The PDK used here is ASAP7 with modified .lib files: the timing, capacitance and power values were changed, while the .lef, .gds and wire RC files are unchanged. All results below are for the modified .lib, and differ from what the original PDK gives.

[src/rtl/seg7_scan_driver.sv]
// Six-digit multiplexed 7-segment driver with per-frame snapshot, blink and anti-ghost blanking.
// Latency: seg/dp/dig_sel are registered one cycle after the pre/idx state; frame_tick is same-cycle.
// Backpressure: none; free-running scan, inputs sampled only at frame snapshots.
module seg7_scan_driver #(
    parameter int SCAN_DIV     = 50000,
    parameter int BLANK_CYC    = 500,
    parameter int BLINK_FRAMES = 40
) (
    input  logic       clk,
    input  logic       rst,
    input  logic [3:0] d0,
    input  logic [3:0] d1,
    input  logic [3:0] d2,
    input  logic [3:0] d3,
    input  logic [3:0] d4,
    input  logic [3:0] d5,
    input  logic [5:0] blink_mask,
    input  logic [5:0] dp_mask,
    output logic [6:0] seg,
    output logic       dp,
    output logic [5:0] dig_sel,
    output logic       frame_tick
);
    localparam int PW = $clog2(SCAN_DIV);
    localparam int BW = $clog2(BLINK_FRAMES) + 1;

    logic [PW-1:0]     pre_q, pre_d;
    logic [2:0]        idx_q, idx_d;
    logic [BW-1:0]     blink_cnt_q, blink_cnt_d;
    logic              blink_ph_q, blink_ph_d;
    logic              first_q;
    logic [5:0][3:0]   sh_dig_q, sh_dig_d;
    logic [5:0]        sh_blink_q, sh_blink_d;
    logic [5:0]        sh_dp_q, sh_dp_d;
    logic [6:0]        seg_q, seg_d;
    logic              dp_q, dp_d;
    logic [5:0]        dig_sel_q, dig_sel_d;

    logic              pre_last;
    logic              snap;
    logic [3:0]        cur_dig;
    logic              cur_blink;
    logic              cur_dp;
    logic              blank;
    logic              dark;

    // Glyph table; codes 10..14 render a dash, 15 renders nothing.
    function automatic logic [6:0] decode(input logic [3:0] v);
        case (v)
            4'd0:    decode = 7'h3F;
            4'd1:    decode = 7'h06;
            4'd2:    decode = 7'h5B;
            4'd3:    decode = 7'h4F;
            4'd4:    decode = 7'h66;
            4'd5:    decode = 7'h6D;
            4'd6:    decode = 7'h7D;
            4'd7:    decode = 7'h07;
            4'd8:    decode = 7'h7F;
            4'd9:    decode = 7'h6F;
            4'd15:   decode = 7'h00;
            default: decode = 7'b1000000;
        endcase
    endfunction

    // Scan counters, frame snapshot, blink phase and next registered outputs.
    always_comb begin
        pre_last    = (pre_q == PW'(SCAN_DIV - 1));
        // first_q marks the first cycle out of reset so the opening frame has fresh data.
        snap        = first_q | (pre_last & (idx_q == 3'd5));

        pre_d       = pre_last ? '0 : pre_q + PW'(1);
        idx_d       = idx_q;
        if (pre_last) begin
            idx_d = (idx_q == 3'd5) ? 3'd0 : idx_q + 3'd1;
        end

        blink_cnt_d = blink_cnt_q;
        blink_ph_d  = blink_ph_q;
        sh_dig_d    = sh_dig_q;
        sh_blink_d  = sh_blink_q;
        sh_dp_d     = sh_dp_q;
        if (snap) begin
            sh_dig_d   = {d5, d4, d3, d2, d1, d0};
            sh_blink_d = blink_mask;
            sh_dp_d    = dp_mask;
            if (blink_cnt_q == BW'(BLINK_FRAMES - 1)) begin
                blink_cnt_d = '0;
                blink_ph_d  = ~blink_ph_q;
            end else begin
                blink_cnt_d = blink_cnt_q + BW'(1);
            end
        end

        cur_dig   = 4'd0;
        cur_blink = 1'b0;
        cur_dp    = 1'b0;
        case (idx_q)
            3'd0: begin cur_dig = sh_dig_q[0]; cur_blink = sh_blink_q[0]; cur_dp = sh_dp_q[0]; end
            3'd1: begin cur_dig = sh_dig_q[1]; cur_blink = sh_blink_q[1]; cur_dp = sh_dp_q[1]; end
            3'd2: begin cur_dig = sh_dig_q[2]; cur_blink = sh_blink_q[2]; cur_dp = sh_dp_q[2]; end
            3'd3: begin cur_dig = sh_dig_q[3]; cur_blink = sh_blink_q[3]; cur_dp = sh_dp_q[3]; end
            3'd4: begin cur_dig = sh_dig_q[4]; cur_blink = sh_blink_q[4]; cur_dp = sh_dp_q[4]; end
            3'd5: begin cur_dig = sh_dig_q[5]; cur_blink = sh_blink_q[5]; cur_dp = sh_dp_q[5]; end
            default: ;
        endcase

        // Slot start is fully dark so the previous digit's segments cannot ghost.
        blank = (pre_q < PW'(BLANK_CYC));
        // A blinking digit stays selected but shows nothing in the off phase.
        dark  = blink_ph_q & cur_blink;

        dig_sel_d = blank ? 6'b111111 : ~(6'b000001 << idx_q);
        seg_d     = (blank | dark) ? 7'h00 : decode(cur_dig);
        dp_d      = (blank | dark) ? 1'b0  : cur_dp;
    end

    // State and output registers with synchronous reset.
    always_ff @(posedge clk) begin
        if (rst) begin
            pre_q       <= '0;
            idx_q       <= 3'd0;
            blink_cnt_q <= '0;
            blink_ph_q  <= 1'b0;
            first_q     <= 1'b1;
            sh_dig_q    <= '0;
            sh_blink_q  <= '0;
            sh_dp_q     <= '0;
            seg_q       <= 7'h00;
            dp_q        <= 1'b0;
            dig_sel_q   <= 6'b111111;
        end else begin
            pre_q       <= pre_d;
            idx_q       <= idx_d;
            blink_cnt_q <= blink_cnt_d;
            blink_ph_q  <= blink_ph_d;
            first_q     <= 1'b0;
            sh_dig_q    <= sh_dig_d;
            sh_blink_q  <= sh_blink_d;
            sh_dp_q     <= sh_dp_d;
            seg_q       <= seg_d;
            dp_q        <= dp_d;
            dig_sel_q   <= dig_sel_d;
        end
    end

    assign seg        = seg_q;
    assign dp         = dp_q;
    assign dig_sel    = dig_sel_q;
    // Pulses in the cycle whose closing edge captures the snapshot.
    assign frame_tick = snap & ~rst;

endmodule

[config.mk]
export PLATFORM = asap7
export DESIGN_NAME = seg7_scan_driver
export DESIGN_NICKNAME = d
export VERILOG_FILES = /design/src/rtl/seg7_scan_driver.sv
export SDC_FILE = /design/constraint.sdc
export NUM_CORES = 1
export LEC_CHECK = 0
export ABC_AREA = 1
export BUFFER_PORTS_ARGS = -buffer_cell BUFx2_ASAP7_75t_R
export CORE_MARGIN = 1
export CORE_UTILIZATION = 50
export CORNER = TC
export DETAILED_ROUTE_END_ITERATION = 12
export GPL_ROUTABILITY_DRIVEN = 1
export PLACE_DENSITY = 0.79
export SLEW_MARGIN = 20
export SYNTH_ARGS = -nofsm -noshare
export SYNTH_HDL_FRONTEND = slang
export SYNTH_SLANG_ARGS = --single-unit
export TC_NLDM_LIB_FILES = /design/modified/asap7sc7p5t_AO_RVT_TT_nldm_211120.lib /design/modified/asap7sc7p5t_INVBUF_RVT_TT_nldm_220122.lib /design/modified/asap7sc7p5t_OA_RVT_TT_nldm_211120.lib /design/modified/asap7sc7p5t_SIMPLE_RVT_TT_nldm_211120.lib /design/modified/asap7sc7p5t_SEQ_RVT_TT_nldm_220123.lib
[constraint.sdc]
# times in ps, capacitances in fF
create_clock -name clk -period 446 [get_ports clk]
set_clock_uncertainty 5 [all_clocks]
set_input_delay 89.2 -clock clk [delete_from_list [all_inputs] [get_ports clk]]
set_output_delay 89.2 -clock clk [all_outputs]
set_load 1 [all_outputs]
[asap7_excerpts/config.mk]
# Excerpt of asap7/config.mk
# The design's config.mk overrides what is set with ?=.
export DONT_USE_CELLS          = *x1p*_ASAP7* *xp*_ASAP7*
export DONT_USE_CELLS          += SDF* ICG*
export IO_PLACER_H             ?= M4
export IO_PLACER_V             ?= M5
export MIN_ROUTING_LAYER       ?= M2
export MIN_CLK_ROUTING_LAYER   ?= M4
export MAX_ROUTING_LAYER       ?= M7
[asap7_excerpts/tech.lef]
# Excerpt of asap7/lef/asap7_tech_1x_201209.lef
LAYER M1
  TYPE ROUTING ;
  DIRECTION VERTICAL ;
  PITCH 0.036 ;
  WIDTH 0.018 ;
END M1
LAYER M2
  TYPE ROUTING ;
  DIRECTION HORIZONTAL ;
  WIDTH 0.018 ;
  PITCH 0.045 0.036 ;
END M2
LAYER M3
  TYPE ROUTING ;
  DIRECTION VERTICAL ;
  PITCH 0.036 ;
  WIDTH 0.018 ;
END M3
LAYER M4
  TYPE ROUTING ;
  DIRECTION HORIZONTAL ;
  PITCH 0.048 ;
  WIDTH 0.024 ;
END M4
LAYER M5
  TYPE ROUTING ;
  DIRECTION VERTICAL ;
  PITCH 0.048 ;
  WIDTH 0.024 ;
END M5
LAYER M6
  TYPE ROUTING ;
  DIRECTION HORIZONTAL ;
  PITCH 0.064 ;
  WIDTH 0.032 ;
END M6
LAYER M7
  TYPE ROUTING ;
  DIRECTION VERTICAL ;
  PITCH 0.064 ;
  WIDTH 0.032 ;
  TYPE ROUTING ;
  DIRECTION VERTICAL ;
END M7
# Excerpt of asap7/lef/asap7sc7p5t_28_R_1x_220121a.lef
SITE asap7sc7p5t
  CLASS CORE ;
  SIZE 0.054 BY 0.270 ;
END asap7sc7p5t
[asap7_excerpts/setRC.tcl]
# Excerpt of asap7/setRC.tcl
# Resistance in kohm and capacitance in fF, per um of wire. Final timing uses extracted values instead.
set_layer_rc -layer M2 -resistance 4.62311E-02 -capacitance 1.84542E-01
set_layer_rc -layer M3 -resistance 3.63251E-02 -capacitance 1.53955E-01
set_layer_rc -layer M4 -resistance 2.03083E-02 -capacitance 1.89434E-01
set_layer_rc -layer M5 -resistance 1.93005E-02 -capacitance 1.71593E-01
set_layer_rc -layer M6 -resistance 1.18619E-02 -capacitance 1.76146E-01
set_layer_rc -layer M7 -resistance 1.25311E-02 -capacitance 1.47030E-01
set_wire_rc -signal -resistance 3.23151E-02 -capacitance 1.73323E-01
set_wire_rc -clock -resistance 5.13971E-02 -capacitance 1.44549E-01
[asap7_excerpts/modified/cells.lib]
/* Modified .lib (not the original ASAP7 values) */
/* Excerpt of the modified library that the flow read. Cells: for some kinds of gate, the type with
   the most total area after synthesis (run 1). Some cells of the worst setup path after layout (run
   1) are included. Delay tables are given for some arcs of that path, cut to the rows and columns
   near its slews and loads. Further tables are examples, with their first few index points only.
   Units and nominal conditions, the same in each file, are given once. Everything else is left out.
   */
/* /design/modified/asap7sc7p5t_AO_RVT_TT_nldm_211120.lib (modified) */
library (asap7sc7p5t_AO_RVT_TT_nldm_211120) {
  delay_model : table_lookup;
  capacitive_load_unit (1,ff);
  leakage_power_unit : "1pW";
  time_unit : "1ps";
  voltage_unit : "1V";
  nom_voltage : 0.7;
  lu_table_template (delay_template_7x7_x1) {
    variable_1 : input_net_transition;
    variable_2 : total_output_net_capacitance;
  }
  power_lut_template (power_template_7x7_x1) {
    variable_1 : input_transition_time;
    variable_2 : total_output_net_capacitance;
  }
  cell (AOI21x1_ASAP7_75t_R) {
    area : 0.11664;
    leakage_power () {
      value : 134.577;
    }
    pin (Y) {
      direction : output;
      function : "(!A1 * !B) + (!A2 * !B)";
      max_capacitance : 23.04;
      timing () {
        related_pin : "A1";
        timing_sense : negative_unate;
        timing_type : combinational;
        cell_rise (delay_template_7x7_x1) {
          index_1 ("5, 10, 20");
          index_2 ("0.36, 0.72, 1.44");
          values ( \
            "6.49695, 7.71196, 10.0466", \
            "7.48865, 8.69213, 11.0407", \
            "8.96832, 10.4171, 13.027" \
          );
        }
      }
      internal_power () {
        related_pin : "B";
        when : "(!A1 * !A2)";
        rise_power (power_template_7x7_x1) {
          index_1 ("5, 10");
          index_2 ("0.36, 0.72");
          values ( \
            "0.324681, 0.329733", \
            "0.317327, 0.323611" \
          );
        }
      }
    }
    pin (A1) {
      direction : input;
      capacitance : 1.4129;
    }
    pin (A2) {
      direction : input;
      capacitance : 1.22338;
    }
    pin (B) {
      direction : input;
      capacitance : 1.44065;
    }
  }
}
/* /design/modified/asap7sc7p5t_INVBUF_RVT_TT_nldm_220122.lib (modified) */
library (asap7sc7p5t_INVBUF_RVT_TT_nldm_211120) {
  lu_table_template (delay_template_7x7_x1) {
    variable_1 : input_net_transition;
    variable_2 : total_output_net_capacitance;
  }
  power_lut_template (power_template_7x7_x1) {
    variable_1 : input_transition_time;
    variable_2 : total_output_net_capacitance;
  }
  cell (BUFx2_ASAP7_75t_R) {
    area : 0.0729;
    leakage_power () {
      value : 184.175;
    }
    pin (Y) {
      direction : output;
      function : "A";
      max_capacitance : 92.16;
      timing () {
        related_pin : "A";
        timing_sense : positive_unate;
        timing_type : combinational;
        cell_rise (delay_template_7x7_x1) {
          index_1 ("5, 10");
          index_2 ("1.44, 2.88");
          values ( \
            "16.4535, 19.6749", \
            "18.1807, 21.3344" \
          );
        }
      }
    }
    pin (A) {
      direction : input;
      capacitance : 0.55565;
    }
  }
  cell (INVx1_ASAP7_75t_R) {
    area : 0.04374;
    leakage_power () {
      value : 80.3193;
    }
    pin (Y) {
      direction : output;
      function : "!A";
      max_capacitance : 46.08;
      timing () {
        related_pin : "A";
        timing_sense : negative_unate;
        timing_type : combinational;
        cell_fall (delay_template_7x7_x1) {
          index_1 ("40, 80");
          index_2 ("1.44, 2.88");
          values ( \
            "17.8226, 24.5832", \
            "23.7179, 33.1966" \
          );
        }
      }
      internal_power () {
        related_pin : "A";
        rise_power (power_template_7x7_x1) {
          index_1 ("5, 10");
          index_2 ("0.72, 1.44, 2.88");
          values ( \
            "0.173854, 0.178403, 0.181476", \
            "0.166219, 0.17051, 0.171825" \
          );
        }
      }
    }
    pin (A) {
      direction : input;
      capacitance : 0.68812;
    }
  }
}
/* /design/modified/asap7sc7p5t_OA_RVT_TT_nldm_211120.lib (modified) */
library (asap7sc7p5t_OA_RVT_TT_nldm_211120) {
  lu_table_template (delay_template_7x7_x1) {
    variable_1 : input_net_transition;
    variable_2 : total_output_net_capacitance;
  }
  cell (OA21x2_ASAP7_75t_R) {
    area : 0.10206;
    leakage_power () {
      value : 328.971;
    }
    pin (Y) {
      direction : output;
      function : "(A1 * B) + (A2 * B)";
      max_capacitance : 92.16;
    }
    pin (A1) {
      direction : input;
      capacitance : 0.687808;
    }
    pin (A2) {
      direction : input;
      capacitance : 0.725265;
    }
    pin (B) {
      direction : input;
      capacitance : 0.710091;
    }
  }
  cell (OAI21x1_ASAP7_75t_R) {
    area : 0.11664;
    pin (Y) {
      direction : output;
      function : "(!A1 * !A2) + (!B)";
      max_capacitance : 46.08;
      timing () {
        related_pin : "A1";
        timing_sense : negative_unate;
        timing_type : combinational;
        cell_rise (delay_template_7x7_x1) {
          index_1 ("10, 20, 40, 80");
          index_2 ("2.88, 5.76");
          values ( \
            "18.1725, 28.0975", \
            "21.1235, 31.0355", \
            "26.9599, 37.1152", \
            "35.5603, 48.4498" \
          );
        }
      }
    }
    pin (A1) {
      direction : input;
      capacitance : 1.37938;
    }
    pin (A2) {
      direction : input;
      capacitance : 1.1811;
    }
    pin (B) {
      direction : input;
      capacitance : 1.55086;
    }
  }
}
/* /design/modified/asap7sc7p5t_SIMPLE_RVT_TT_nldm_211120.lib (modified) */
library (asap7sc7p5t_SIMPLE_RVT_TT_nldm_211120) {
  lu_table_template (delay_template_7x7_x1) {
    variable_1 : input_net_transition;
    variable_2 : total_output_net_capacitance;
  }
  cell (AND2x2_ASAP7_75t_R) {
    area : 0.08748;
    pin (Y) {
      direction : output;
      function : "(A * B)";
      max_capacitance : 92.16;
      timing () {
        related_pin : "B";
        timing_sense : positive_unate;
        timing_type : combinational;
        cell_rise (delay_template_7x7_x1) {
          index_1 ("20, 40, 80, 160");
          index_2 ("1.44, 2.88, 5.76");
          values ( \
            "20.4766, 23.5186, 28.8643", \
            "24.8078, 27.9241, 33.3314", \
            "30.5365, 33.6868, 39.1354", \
            "38.0678, 41.3914, 46.8755" \
          );
        }
      }
    }
    pin (A) {
      direction : input;
      capacitance : 0.468826;
    }
    pin (B) {
      direction : input;
      capacitance : 0.510532;
    }
  }
  cell (AND3x1_ASAP7_75t_R) {
    area : 0.08748;
    leakage_power () {
      value : 158.193;
    }
    pin (Y) {
      direction : output;
      function : "(A * B * C)";
      max_capacitance : 46.08;
    }
    pin (A) {
      direction : input;
      capacitance : 0.572062;
    }
    pin (B) {
      direction : input;
      capacitance : 0.536425;
    }
    pin (C) {
      direction : input;
      capacitance : 0.535721;
    }
  }
  cell (NAND2x1_ASAP7_75t_R) {
    area : 0.08748;
    leakage_power () {
      value : 128.642;
    }
    pin (Y) {
      direction : output;
      function : "(!A) + (!B)";
      max_capacitance : 46.08;
      timing () {
        related_pin : "A";
        timing_sense : negative_unate;
        timing_type : combinational;
        cell_rise (delay_template_7x7_x1) {
          index_1 ("5, 10");
          index_2 ("0.72, 1.44, 2.88");
          values ( \
            "9.02808, 11.6069, 16.6368", \
            "10.5205, 13.184, 18.1971" \
          );
        }
      }
    }
    pin (A) {
      direction : input;
      capacitance : 1.30704;
    }
    pin (B) {
      direction : input;
      capacitance : 1.30724;
    }
  }
  cell (NOR2x1_ASAP7_75t_R) {
    area : 0.08748;
    leakage_power () {
      value : 141.969;
    }
    pin (Y) {
      direction : output;
      function : "(!A * !B)";
      max_capacitance : 46.08;
      timing () {
        related_pin : "A";
        timing_sense : negative_unate;
        timing_type : combinational;
        cell_rise (delay_template_7x7_x1) {
          index_1 ("5, 10, 20");
          index_2 ("0.72, 1.44");
          values ( \
            "12.06, 15.7057", \
            "14.0138, 17.6883", \
            "17.1159, 21.2047" \
          );
        }
      }
    }
    pin (A) {
      direction : input;
      capacitance : 1.04141;
    }
    pin (B) {
      direction : input;
      capacitance : 1.05787;
    }
  }
  cell (OR3x1_ASAP7_75t_R) {
    area : 0.08748;
    leakage_power () {
      value : 153.119;
    }
    pin (Y) {
      direction : output;
      function : "(A) + (B) + (C)";
      max_capacitance : 46.08;
      timing () {
        related_pin : "A";
        timing_sense : positive_unate;
        timing_type : combinational;
        cell_rise (delay_template_7x7_x1) {
          index_1 ("5, 10");
          index_2 ("0.72, 1.44, 2.88");
          values ( \
            "10.6438, 13.092, 17.7446", \
            "11.9843, 14.4279, 19.0878" \
          );
        }
      }
    }
    pin (A) {
      direction : input;
      capacitance : 0.67432;
    }
    pin (B) {
      direction : input;
      capacitance : 0.630491;
    }
    pin (C) {
      direction : input;
      capacitance : 0.630817;
    }
  }
  cell (XOR2x2_ASAP7_75t_R) {
    area : 0.16038;
    leakage_power () {
      value : 358.942;
    }
    pin (Y) {
      direction : output;
      function : "(A * !B) + (!A * B)";
      max_capacitance : 92.16;
      timing () {
        related_pin : "A";
        timing_sense : positive_unate;
        timing_type : combinational;
        when : "!B";
        cell_rise (delay_template_7x7_x1) {
          index_1 ("5, 10, 20");
          index_2 ("1.44, 2.88");
          values ( \
            "22.1734, 25.9339", \
            "23.3346, 27.0925", \
            "25.4876, 29.2281" \
          );
        }
      }
    }
    pin (A) {
      direction : input;
      capacitance : 1.03134;
    }
    pin (B) {
      direction : input;
      capacitance : 1.08867;
    }
  }
}
/* /design/modified/asap7sc7p5t_SEQ_RVT_TT_nldm_220123.lib (modified) */
library (asap7sc7p5t_SEQ_RVT_TT_nldm_220123) {
  lu_table_template (delay_template_7x7) {
    variable_1 : input_net_transition;
    variable_2 : total_output_net_capacitance;
  }
  power_lut_template (passive_power_template_7x1) {
    variable_1 : input_transition_time;
  }
  cell (DFFHQNx1_ASAP7_75t_R) {
    area : 0.2916;
    leakage_power () {
      value : 259.603;
    }
    pin (QN) {
      direction : output;
      function : "IQN";
      max_capacitance : 46.08;
      timing () {
        related_pin : "CLK";
        timing_sense : non_unate;
        timing_type : rising_edge;
        cell_fall (delay_template_7x7) {
          index_1 ("20, 40");
          index_2 ("5.76, 11.52");
          values ( \
            "80.2033, 101.869", \
            "86.1147, 107.796" \
          );
        }
      }
    }
    pin (CLK) {
      direction : input;
      capacitance : 0.52221;
      internal_power () {
        when : "(!D * !QN)";
        fall_power (passive_power_template_7x1) {
          index_1 ("5, 10");
          values ( \
            "0.631221, 0.627446" \
          );
        }
      }
    }
    pin (D) {
      direction : input;
      capacitance : 0.614704;
    }
    ff (IQN,IQNN) {
      clocked_on : "CLK";
      next_state : "!D";
    }
  }
}
# results with the modified .lib
; ---- After elaboration in Yosys (flattened, before gate mapping)
; Memories as Yosys holds them, arrays and structs flattened. A register that Yosys moved wholly into a read port is not among the register bits.
; Cells that the tools add are included.
[classes]
n_addsub = 3
n_mul = 0
div = 0
n_lt_le_gt_ge = 1
eq_ne = 7
n_shift = 1
mux = 6
n_bitwise = 8
n_reduce_logical = 5
[op_table]
columns = cell, n
row1 = $pmux W4 S6, 1
row2 = $add A16 B1 Y16 const B, 1
row3 = $eq A16 B16 Y1 const B, 1
row4 = $lt A16 B9 Y1 const B, 1
row5 = $pmux W1 S6, 2
row6 = $add A7 B1 Y7 const B, 1
row7 = $eq A7 B6 Y1 const B, 1
row8 = $mux W7, 1
row9 = $eq A3 B2 Y1 const B, 2
row10 = $eq A3 B3 Y1 const B, 2
row11 = $not A6 Y6, 1
row12 = $reduce_or A2 Y1, 3
row13 = $shl A1 B3 Y6 const A, 1
row14 = $add A3 B1 Y3 const B, 1
row15 = $and A1 B1 Y1, 3
row16 = $eq A3 B1 Y1 const B, 1
row17 = $logic_not A3 Y1, 1
row18 = $mux W3, 1
row19 = $not A1 Y1, 2
row20 = $or A1 B1 Y1, 2
row21 = $reduce_and A2 Y1, 1
row22 = $mux W1, 1
[word_totals]
ff_bits = 71
latchBits = 0
mem_bits_rw = 0
rom_bits = 112
out_inout_bits = 15
word_cells = 47
memories = 1
[mem_list]
columns = memory, words, width, read_ports, rd_clocked_by_memory_dff, write_ports, line
row1 = (name not given), 16, 7, 1, 1, 0, 49  ; case (v)

; ---- Longest topological paths before layout
; Gate-level depths: netlist (run 1).
[logic_depth]
word_depth = 5
mapped_depth = 10
depth_no_buf = 8

; ---- Least setup slack after synthesis (run 1)
; OpenSTA, ideal clock, no wires.
[synth_timing]
path_type = flip-flop to output port
startpoint = register pre_q[0]
endpoint = output frame_tick
arrival_ps = 247.1
setup_slack_ps = 104.7
stages_incl_launch_ff = 8
path_buffers = 1
path_cell_list = DFFHQNx1 OR3x1 INVx1 AND3x1 NAND2x1 OAI21x1 BUFx3 AND2x2
[synth_between]
elab_chain_len = 4
[synth_rtl]
columns = item, line
row1 = "start, declared", 27  ; logic [PW-1:0] pre_q, pre_d;
row2 = "start signal, assigned", 132  ; pre_q <= pre_d;
row3 = $eq A16 B16 Y1, 67  ; pre_last = (pre_q == PW'(SCAN_DIV - 1));
row4 = $and A1 B1 Y1, 69  ; snap = first_q | (pre_last & (idx_q == 3'd5));
row5 = $or A1 B1 Y1, 69
row6 = $and A1 B1 Y1, 150  ; assign frame_tick = snap & ~rst;
row7 = "end, declared", 22  ; output logic frame_tick
; No other way between the ends.

; ---- Worst setup path in the final report (run 1)
[layout_timing]
startpoint = register idx_q[2]
endpoint = output frame_tick
[layout_between]
elab_chain_len = 4
[layout_rtl]
columns = item, line
row1 = "start, declared", 28  ; logic [2:0] idx_q, idx_d;
row2 = "start signal, assigned", 133  ; idx_q <= idx_d;
row3 = $eq A3 B3 Y1, 69
row4 = $and A1 B1 Y1, 69
row5 = $or A1 B1 Y1, 69
row6 = $and A1 B1 Y1, 150
; No other way between the ends.

; ---- The excerpt's cells in the synthesized netlist (run 1)
[synth_cell_usage]
columns = cell_type, n, total_area_um2
row1 = DFFHQNx1, 78, 22.745
row2 = AOI21x1, 56, 6.532
row3 = INVx1, 112, 4.899
row4 = NAND2x1, 30, 2.624
row5 = AND3x1, 28, 2.449
row6 = AND2x2, 16, 1.400
row7 = OR3x1, 11, 0.962
row8 = BUFx2, 11, 0.802
row9 = XOR2x2, 5, 0.802
row10 = OA21x2, 7, 0.714
row11 = NOR2x1, 8, 0.700
row12 = OAI21x1, 6, 0.700
row13 = types not in the excerpt (21), 107, 11.751
row14 = total, 475, 57.081

; ---- Slew, load and delay along the final worst setup path (run 1)
; Loads are pin plus wire capacitance. Wire resistance can move a delay away from a plain table lookup.
[layout_path_start]
path_type = flip-flop to output port
launch_clock_arrival_ps = 62.6
[layout_path_arcs]
columns = cell_type, pins, edges, input_wire_delay_ps, input_transition_ps, fanout, load_cap_fF, arc_delay_ps
row1 = DFFHQNx1, CLK->QN, rise->fall, 0.0, 24.2, 8, 7.36, 87.2
row2 = INVx4, A->Y, fall->rise, 0.5, 69.0, 9, 8.92, 30.4
row3 = AND3x1, A->Y, rise->rise, 1.0, 38.7, 7, 9.40, 56.7
row4 = INVx1, A->Y, rise->fall, 0.7, 77.5, 1, 1.49, 23.6
row5 = OAI21x1, A1->Y, fall->rise, 0.1, 27.1, 6, 5.36, 31.5
row6 = AND2x2, B->Y, rise->rise, 0.9, 50.4, 1, 0.93, 25.2
row7 = BUFx2, A->Y, rise->rise, 0.1, 9.6, 1, 1.19, 17.5
[layout_capture]
arrival_ps = 338.2
required_ps = 351.8
setup_slack_ps = 13.6

# results with the modified .lib
==> flow_summary.json, run 1 <==
{
  "drive_gt1_share_pct": 21.4,
  "cts_buffers": 9,
  "avgSynthCellArea_um2": 0.120,
  "ant_nets": 0,
  "final_common_cell": "INVx1",
  "grt.overflow.total": 0,
  "post_cts_resized": 0,
  "critPathArrivalTime_ps": 338,
  "gp_congestion": 0.574,
  "drtPass1Iterations": 4,
  "async_reset_ff_share_pct": 0,
  "maxSlewViolCount": 0,
  "crit_required_ps": 352,
  "die_area_um2": 161,
  "fmax_mhz": 2310,
  "run_status": "finished, final reports clean",
  "vias": 3685,
  "drtIter0Drc": 81,
  "ys_seq_area_share_pct": 39.8,
  "worstPathMaxFanout": 9,
  "fin_area_um2": 62.5,
  "clk_pin_slew_ps": 24,
  "ios": 53,
  "track_usage_pct": 7.43,
  "fin_crit_ps": 432,
  "max_stage_delay_ps": 87,
  "layout_common_cells": "INVx1 (112), DFFHQNx1 (78), AOI21x1 (56)",
  "ys_ff_latch": 78,
  "insertedDiodeCount": 0,
  "cts_tree": "built",
  "grt_pass1_wl_um": 1570,
  "worst_pin_slew_ps": 128,
  "core_um2": 112,
  "start_kind": "flop",
  "grt_setup_unrepaired": "no",
  "synth_warnings": 1,
  "end_kind": "primary output",
  "hold_class": "in -> reg",
  "fillers": 604,
  "power_density_nw_per_um2": 6990,
  "drv_cap": 0,
  "finalNetCount": 556,
  "cts.htree.levels": 3,
  "cts.sinks": 78,
  "viasPerCell": 6.13,
  "finalHoldViolations": 0,
  "die_height_um": 12.7,
  "vdd_drop_max_mv": 2.69,
  "syn_to_final_growth_pct": 9.50,
  "io_buffers": 52,
  "post-cts-setup-buffer-count": 0,
  "syn-cell-area_um2": 57.1,
  "cp_cell_sequence": "INVx4 > AND3x1 > INVx1 > OAI21x1 > AND2x2 > BUFx2",
  "placed_cell_area_um2": 61.1,
  "insertion_delay_ps": 64,
  "relSlewSlack_pct": 60.0,
  "worstPathBufferInverterCount": 3,
  "row_count": 39,
  "p_leak_uw": 0.0676,
  "min_period_over_period_pct": 97.0,
  "dieWidth_um": 12.7,
  "setup_viol": 0,
  "drt-wirelength-per-cell_um": 1.52,
  "post-route-util_pct": 55.8,
  "synth_cells": 475,
  "cp_top_family": "flip-flops",
  "critPathKind": "reg -> out",
  "slowest_stage": "DFFHQNx1",
  "synth_fp_nets": 513,
  "hold_buffers": 0,
  "tns_ps": 0,
  "grt_start_max_net_pins": 45,
  "dp_hpwl_um": 728,
  "start_util_pct": 51.0,
  "drt_wl_total_um": 916,
  "grt_pass1_vias": 3706,
  "ys_types": 33,
  "cts_root_buf": "BUFx4",
  "regToRegSetupSlack_ps": 78,
  "synth-main-ff-cell": "DFFHQNx1",
  "drc": 0,
  "clockBufferDepth": 2
}
[cells in the mapped netlist (3+ instances only)]
cell type / n / share of area [%]
BUFx3: 9 / 1.4
OA21x2: 7 / 1.3
AOI22x1: 10 / 2.6
AND3x1: 28 / 4.3
AOI21x1: 56 / 11
NAND2x1: 30 / 4.6
NOR2x1: 8 / 1.2
AO21x1: 48 / 7.4
BUFx2: 11 / 1.4
NAND3x1: 8 / 2.2
XOR2x2: 5 / 1.4
AND4x1: 3 / 0.54
AND2x2: 16 / 2.5
OR3x1: 11 / 1.7
OR4x1: 7 / 1.3
DFFHQNx1: 78 / 40
INVx1: 112 / 8.6
OAI21x1: 6 / 1.2
[worst register-to-register path, delay by kind of cell (launching register included)]
| kind | cells | stage delay, ps |
|---|---|---|
| buffers and inverters | 4 | 155 |
| flip-flops | 1 | 87 |
| AND/OR/NAND/NOR | 1 | 58 |
| AO/OA/AOI/OAI | 2 | 49 |
[power breakdown]
part / switching [uW] / leakage, uW / total (uW) / internal [uW]
Sequential: 7.43 / 0.0196 / 242 / 235
Combinational: 30.3 / 0.0458 / 55.8 / 25.4
Clock: 74.6 / 0.00217 / 139 / 64.0
[per-stage QoR]
stage	hold WS, ps	power [uW]	cells	worst slack (ps)
after floorplan	47.4	299	475	105
after global placement	49.3	307	585	95.2
after detailed placement	49.4	308	585	86.8
after CTS	44.2	439	601	18.0
after global routing	41.7	448	601	2.59
final	45.6	437	601	13.6
[kinds of logic (layout without fill, tap and decap cells)]
group	count (synthesis)	count (layout)	synth area share, %
AND/OR/NAND/NOR	117	117	19.6
AO/OA/AOI/OAI	133	133	25.3
buffers and inverters	141	189	13.6
flip-flops	78	78	39.8
XOR/XNOR	6	6	1.69
[sequential cells by signal (all words and copies together), names as in the netlist]
name,flops
dp,1
blink_ph_q,1
first_q,1
pre_q,16
sh_dp_q,6
sh_blink_q,6
seg,7
dig_sel,6
blink_cnt_q,7
idx_q,3
sh_dig_q,24
[final cells by class]
| type | instances | area, um^2 | area share [%] |
|---|---|---|---|
| clock inverter | 4 | 0.277 | 0.443 |
| inverter | 115 | 5.10 | 8.16 |
| multi-input combinational | 256 | 26.6 | 42.5 |
| clock buffer | 12 | 1.14 | 1.82 |
| sequential | 78 | 22.7 | 36.4 |
| timing repair buffer | 58 | 4.37 | 7.00 |
| tap | 78 | 2.27 | 3.64 |
[path summary, 6_finish.rpt]
path | start | endpoint | depth (start not counted)
worst min-delay path | dp_mask[5] | sh_dp_q[5]$_SDFFE_PP0P_ | 4
worst min register to register | sh_dp_q[3]$_SDFFE_PP0P_ | sh_dp_q[3]$_SDFFE_PP0P_ | 1
worst max register to register | idx_q[2]$_SDFFE_PP0P_ | sh_dig_q[3]$_SDFFE_PP0P_ | 7
worst max-delay path | idx_q[2]$_SDFFE_PP0P_ | frame_tick | 6
[metal layers]
layer	GRT usage, %	routed length, um
M2	15.7	346
M7	0	0
M4	3.21	87
M6	0	0
M5	3.14	40
M3	14.5	441
(Power assumes the default switching activity.)
==> run 2: changes to the inputs <==
--- a/config.mk
+++ b/config.mk
@@ -12,7 +12,9 @@
 export CORNER = TC
 export DETAILED_ROUTE_END_ITERATION = 12
 export GPL_ROUTABILITY_DRIVEN = 1
+export GPL_TIMING_DRIVEN = 0
 export PLACE_DENSITY = 0.79
+export SETUP_SLACK_MARGIN = 2.0
 export SLEW_MARGIN = 20
 export SYNTH_ARGS = -nofsm -noshare
 export SYNTH_HDL_FRONTEND = slang
# results with the modified .lib
==> run 2 against run 1 <==
Net effect: routed wire length rose by 2.4%; non-clock buffer count rose by 22; total power rose by 1.5%; sequential share of layout area is 1.3 points lower.
==> flow_summary.json, run 2 (same netlist as run 1, synthesis figures left out) <==
{
  "maxSlewViolCount": 0,
  "drt-wirelength-per-cell_um": 1.51,
  "gp_congestion": 0.562,
  "tns_ps": 0,
  "grt_pass1_wl_um": 1600,
  "die_height_um": 12.7,
  "placed_cell_area_um2": 63.1,
  "largest_register": "sh_dig_q",
  "track_usage_pct": 7.52,
  "crit_required_ps": 352,
  "drive_gt1_share_pct": 24.6,
  "io_buffers": 52,
  "vdd_drop_max_mv": 3.17,
  "row_count": 39,
  "hold_buffers": 0,
  "grt.overflow.total": 0,
  "p_leak_uw": 0.0728,
  "ios": 53,
  "drtIter0Drc": 80,
  "finalHoldViolations": 0,
  "cts_tree": "built",
  "cts_buffers": 9,
  "worstPathMaxFanout": 10,
  "end_kind": "primary output",
  "largest_reg_flops": 24,
  "drv_cap": 0,
  "grt_pass1_vias": 3768,
  "fillers": 617,
  "max_stage_delay_ps": 68,
  "drt_wl_total_um": 938,
  "layout_common_cells": "INVx1 (112), DFFHQNx1 (78), BUFx2 (65)",
  "drc": 0,
  "critPathArrivalTime_ps": 333,
  "cp_top_family": "simple AND/OR/NAND/NOR gates",
  "hold_class": "in -> reg",
  "power_density_nw_per_um2": 6840,
  "core_um2": 112,
  "clockBufferDepth": 2,
  "viasPerCell": 6.09,
  "cts.sinks": 78,
  "drtPass1Iterations": 3,
  "run_status": "finished, final reports clean",
  "start_kind": "flop",
  "finalNetCount": 578,
  "slowest_stage": "DFFHQNx1",
  "cts_root_buf": "BUFx4",
  "final_common_cell": "INVx1",
  "vias": 3791,
  "min_period_over_period_pct": 95.8,
  "worstPathBufferInverterCount": 3,
  "setup_viol": 0,
  "reg_top3": "sh_dig_q: 24 flops, pre_q: 16 flops",
  "start_util_pct": 51.0,
  "die_area_um2": 161,
  "ant_nets": 0,
  "insertion_delay_ps": 62,
  "fin_area_um2": 64.8,
  "clk_pin_slew_ps": 25,
  "fmax_mhz": 2340,
  "cp_cell_sequence": "OR3x1 > INVx1 > AND3x1 > NAND2x1 > OAI21x1 > BUFx4f > AND2x2 > BUFx2",
  "grt_start_max_net_pins": 13,
  "dieWidth_um": 12.7,
  "syn_to_final_growth_pct": 13.5,
  "critPathKind": "reg -> out",
  "insertedDiodeCount": 0,
  "worst_pin_slew_ps": 80.2,
  "relSlewSlack_pct": 74.9,
  "fin_crit_ps": 427,
  "grt_setup_unrepaired": "no",
  "cts.htree.levels": 3,
  "dp_hpwl_um": 747
}
-- run 2: cell types whose count changed in the layout (fill, tap and decap cells not counted), sizes merged --
cell | previous run | this run
BUF | 70 | 92
-- run 2: per-layer routing --
| layer | GRT usage (%) | share of wire (%) | up-vias | wire [um] |
|---|---|---|---|---|
| M7 | 0 | 0 | - | 0 |
| M6 | 0 | 0 | 0 | 0 |
| M5 | 3.40 | 3.9 | 0 | 37 |
| M4 | 1.89 | 7.9 | 42 | 74 |
| M3 | 15.0 | 49 | 162 | 455 |
| M2 | 16.5 | 39 | 1949 | 370 |
| M1 | - | - | 1638 | - |
-- run 2: final cells by class --
class	count	area, um^2	share of cell area, %
multi-input cells	256	26.6	41.0
inverters	115	5.10	7.88
plain buffers	26	2.67	4.12
flip-flops and latches	78	22.7	35.1
clock inverters	4	0.262	0.405
well taps	78	2.27	3.51
repair buffers	54	3.97	6.12
clock buffers	12	1.18	1.82
-- run 2: worst register-to-register path, delay by kind of cell, from the launching register on --
| kind | cells | stage delay (ps) |
|---|---|---|
| buffers and inverters | 5 | 98 |
| AO/OA/AOI/OAI | 2 | 38 |
| flip-flops | 1 | 68 |
| AND/OR/NAND/NOR | 3 | 95 |
-- run 2: what timing repair did --
action / in CTS / in global routing
resized for setup: 1 / 0
setup endpoints to repair: 1 / 1
pin swaps: 0 / 1
setup buffers: 1 / 1
-- run 2: per-stage QoR --
stage | hold slack, ps | utilization [%] | instances | setup WS, ps | power [uW]
CTS | 20.3 | 57.8 | 622 | 3.97 | 445
global route | 16.6 | 57.8 | 623 | 5.02 | 455
global placement | 48.9 | 56.4 | 605 | 67.2 | 310
finish | 21.3 | 57.8 | 623 | 18.7 | 443
detailed placement | 49.3 | 56.4 | 605 | 67.4 | 311
floorplan | 47.4 | - | 475 | 105 | 299
-- run 2: power by group --
group	leakage, uW	switching (uW)	internal (uW)
combinational	0.0510	31.4	28.9
sequential	0.0196	7.11	235
clock	0.00222	74.7	66.5
total	0.0728	113	330
-- run 2: path summary, 6_finish.rpt --
check | start | endpoint | slack [ps] | depth (start not counted)
setup / recovery | pre_q[1]$_SDFF_PP0_ | frame_tick | 19 | 8
hold / removal | rst | first_q$_DFF_P_ | 21 | 1
setup reg to reg | pre_q[1]$_SDFF_PP0_ | sh_dig_q[22]$_SDFFE_PP0P_ | 129 | 10
hold reg to reg | sh_dig_q[6]$_SDFFE_PP0P_ | sh_dig_q[6]$_SDFFE_PP0P_ | 49 | 1
==> run 3: changes to the inputs <==
==> constraint.sdc (replaced) <==
# times in ps, capacitances in fF
create_clock -name clk -period 446 [get_ports clk]
set_clock_uncertainty 5 [all_clocks]
set_input_delay 44.6 -clock clk [delete_from_list [all_inputs] [get_ports clk]]
set_output_delay 44.6 -clock clk [all_outputs]
set_load 1 [all_outputs]
# results with the modified .lib
==> run 3 against run 2 <==
Net effect: via count increased by 0.76%; clock-buffer cell count stayed put; worst setup slack improved by 23 ps; fmax grew 5.6%; flip-flop and latch count is the same; worst hold slack got worse by 19 ps; sequential share of layout area shrank 0.17 points; final area rose by 0.47%; die area did not move; combinational power increased by 0.8%; global-route usage hardly changed; final cell count grew 0.80%; critical path type unchanged; critical endpoint unchanged.
==> flow_summary.json, run 3 (same netlist as run 1, synthesis figures left out) <==
{
  "largest_reg_flops": 24,
  "fin_hold_ws_ps": 2.69,
  "holdCritStartpoint": "d2[2]",
  "finalNetCount": 583,
  "crit_required_ps": 396,
  "drt_wl_total_um": 946,
  "wl_m2_um": 378,
  "final_common_cell": "INVx1",
  "start_util_pct": 51.0,
  "cts_buffers": 9,
  "reg_top3": "sh_dig_q: 24 flops, pre_q: 16 flops",
  "r2r_end": "sh_dig_q[22]$_SDFFE_PP0P_",
  "power_density_nw_per_um2": 6820,
  "drtIter0Drc": 99,
  "r2r_cells": 9,
  "finalHoldViolations": 0,
  "grt_start_max_net_pins": 13,
  "track_usage_pct": 7.54,
  "vias": 3820,
  "clk_pin_slew_ps": 23,
  "run_status": "finished, final reports clean",
  "p_leak_uw": 0.0731,
  "hold_class": "in -> reg",
  "post-route-util_pct": 58.1,
  "tns_ps": 0,
  "routed.top_layer": "M5",
  "drc": 0,
  "fin_crit_ps": 405,
  "syn_to_final_growth_pct": 14.0,
  "fin_cells": 628,
  "fmax_mhz": 2470,
  "die_area_um2": 161,
  "layout_common_cells": "INVx1 (112), DFFHQNx1 (78), BUFx2 (72)",
  "dp_hpwl_um": 747,
  "maxSlewViolCount": 0,
  "grt.overflow.total": 0,
  "critPathKind": "reg -> out",
  "r2r_start": "pre_q[0]$_SDFF_PP0_",
  "worst_pin_slew_ps": 80.2,
  "grt_setup_unrepaired": "no",
  "min_period_over_period_pct": 90.8,
  "insertedDiodeCount": 0,
  "ios": 53,
  "dieWidth_um": 12.7,
  "worstPathMaxFanout": 10,
  "dp.cells": 605,
  "vdd_drop_max_mv": 3.17,
  "end_kind": "primary output",
  "relSlewSlack_pct": 74.9,
  "cts_root_buf": "BUFx4",
  "grt_pass1_vias": 3778,
  "drv_cap": 0,
  "hold-path-endpoint": "sh_dig_q[10]$_SDFFE_PP0P_",
  "cts_tree": "built",
  "core_um2": 112,
  "m4_wirelength_um": 70,
  "grt_pass1_wl_um": 1600,
  "post_cts_resized": 0,
  "cts.sinks": 78,
  "gp_congestion": 0.562,
  "fin_ws_ps": 41.2,
  "cts.htree.levels": 3,
  "critPathArrivalTime_ps": 355,
  "drtPass1Iterations": 4,
  "row_count": 39,
  "wl_m3_um": 460,
  "ant_nets": 0,
  "regToRegSetupSlack_ps": 135,
  "setup_viol": 0,
  "hold_depth": 4,
  "clockBufferDepth": 2,
  "drive_gt1_share_pct": 25.3,
  "largest_register": "sh_dig_q",
  "insertion_delay_ps": 62,
  "start_kind": "flop",
  "io_buffers": 52,
  "drt-wirelength-per-cell_um": 1.51,
  "viasPerCell": 6.08,
  "die_height_um": 12.7,
  "preCtsSetupSlack_ps": 112
}
==> run 3: cell count changes in the layout (fill, tap and decap cells not counted), sizes merged <==
cell  before  now
BUF       92   97
==> run 3: worst max-delay path, cell delays in order, from the launching register on <==
cell and delay [ps]:
DFFHQNx1 71, OR3x1 38, INVx1 13, AND3x1 32, NAND2x1 25, OAI21x1 31
BUFx3 39, AND2x2 24, BUFx2 17
==> run 3: layer usage <==
layer / vias to the layer above / GRT usage, %
M7: - / 0
M6: 0 / 0
M5: 0 / 3.40
M4: 42 / 1.89
M3: 155 / 15.0
M2: 1975 / 16.6
M1: 1648 / -
==> run 3: area by class of cell <==
type	count	area [um^2]
buffer	26	2.64
sequential	78	22.7
clock buffer	12	1.18
timing repair buffer	59	4.30
clock inverter	4	0.262
inverter	115	5.10
fill	622	46.9
tap	78	2.27
multi-input combinational	256	26.6
==> run 3: power by group <==
| group | total [uW] | switching, uW | internal (uW) | leakage [uW] |
|---|---|---|---|---|
| combinational | 60.8 | 31.4 | 29.3 | 0.0513 |
| clock | 141 | 74.8 | 66.5 | 0.00222 |
| sequential | 242 | 7.28 | 235 | 0.0196 |
==> run 3: through the flow <==
stage	area (um^2)	power, uW
2_1_floorplan	57.1	299
3_3_place_gp	63.1	310
3_5_place_dp	63.1	311
4_1_cts	64.7	445
5_1_grt	65.1	455
6_report	65.1	444
==> run 3: repair_timing <==
item                      4_1_cts  5_1_grt
hold buffers                    2        5
setup buffers                   0        0
hold endpoints to repair        1        5
==> run 3: worst max-delay path by stage <==
stage,endpoint,startpoint,slack (ps),cells past startpoint
floorplan,frame_tick,pre_q[0]$_SDFF_PP0_,149,7
global placement,frame_tick,pre_q[0]$_SDFF_PP0_,112,8
detailed placement,frame_tick,pre_q[0]$_SDFF_PP0_,112,8
CTS,frame_tick,pre_q[0]$_SDFF_PP0_,40,8
global route,frame_tick,pre_q[0]$_SDFF_PP0_,24,8
finish,frame_tick,pre_q[0]$_SDFF_PP0_,41,8
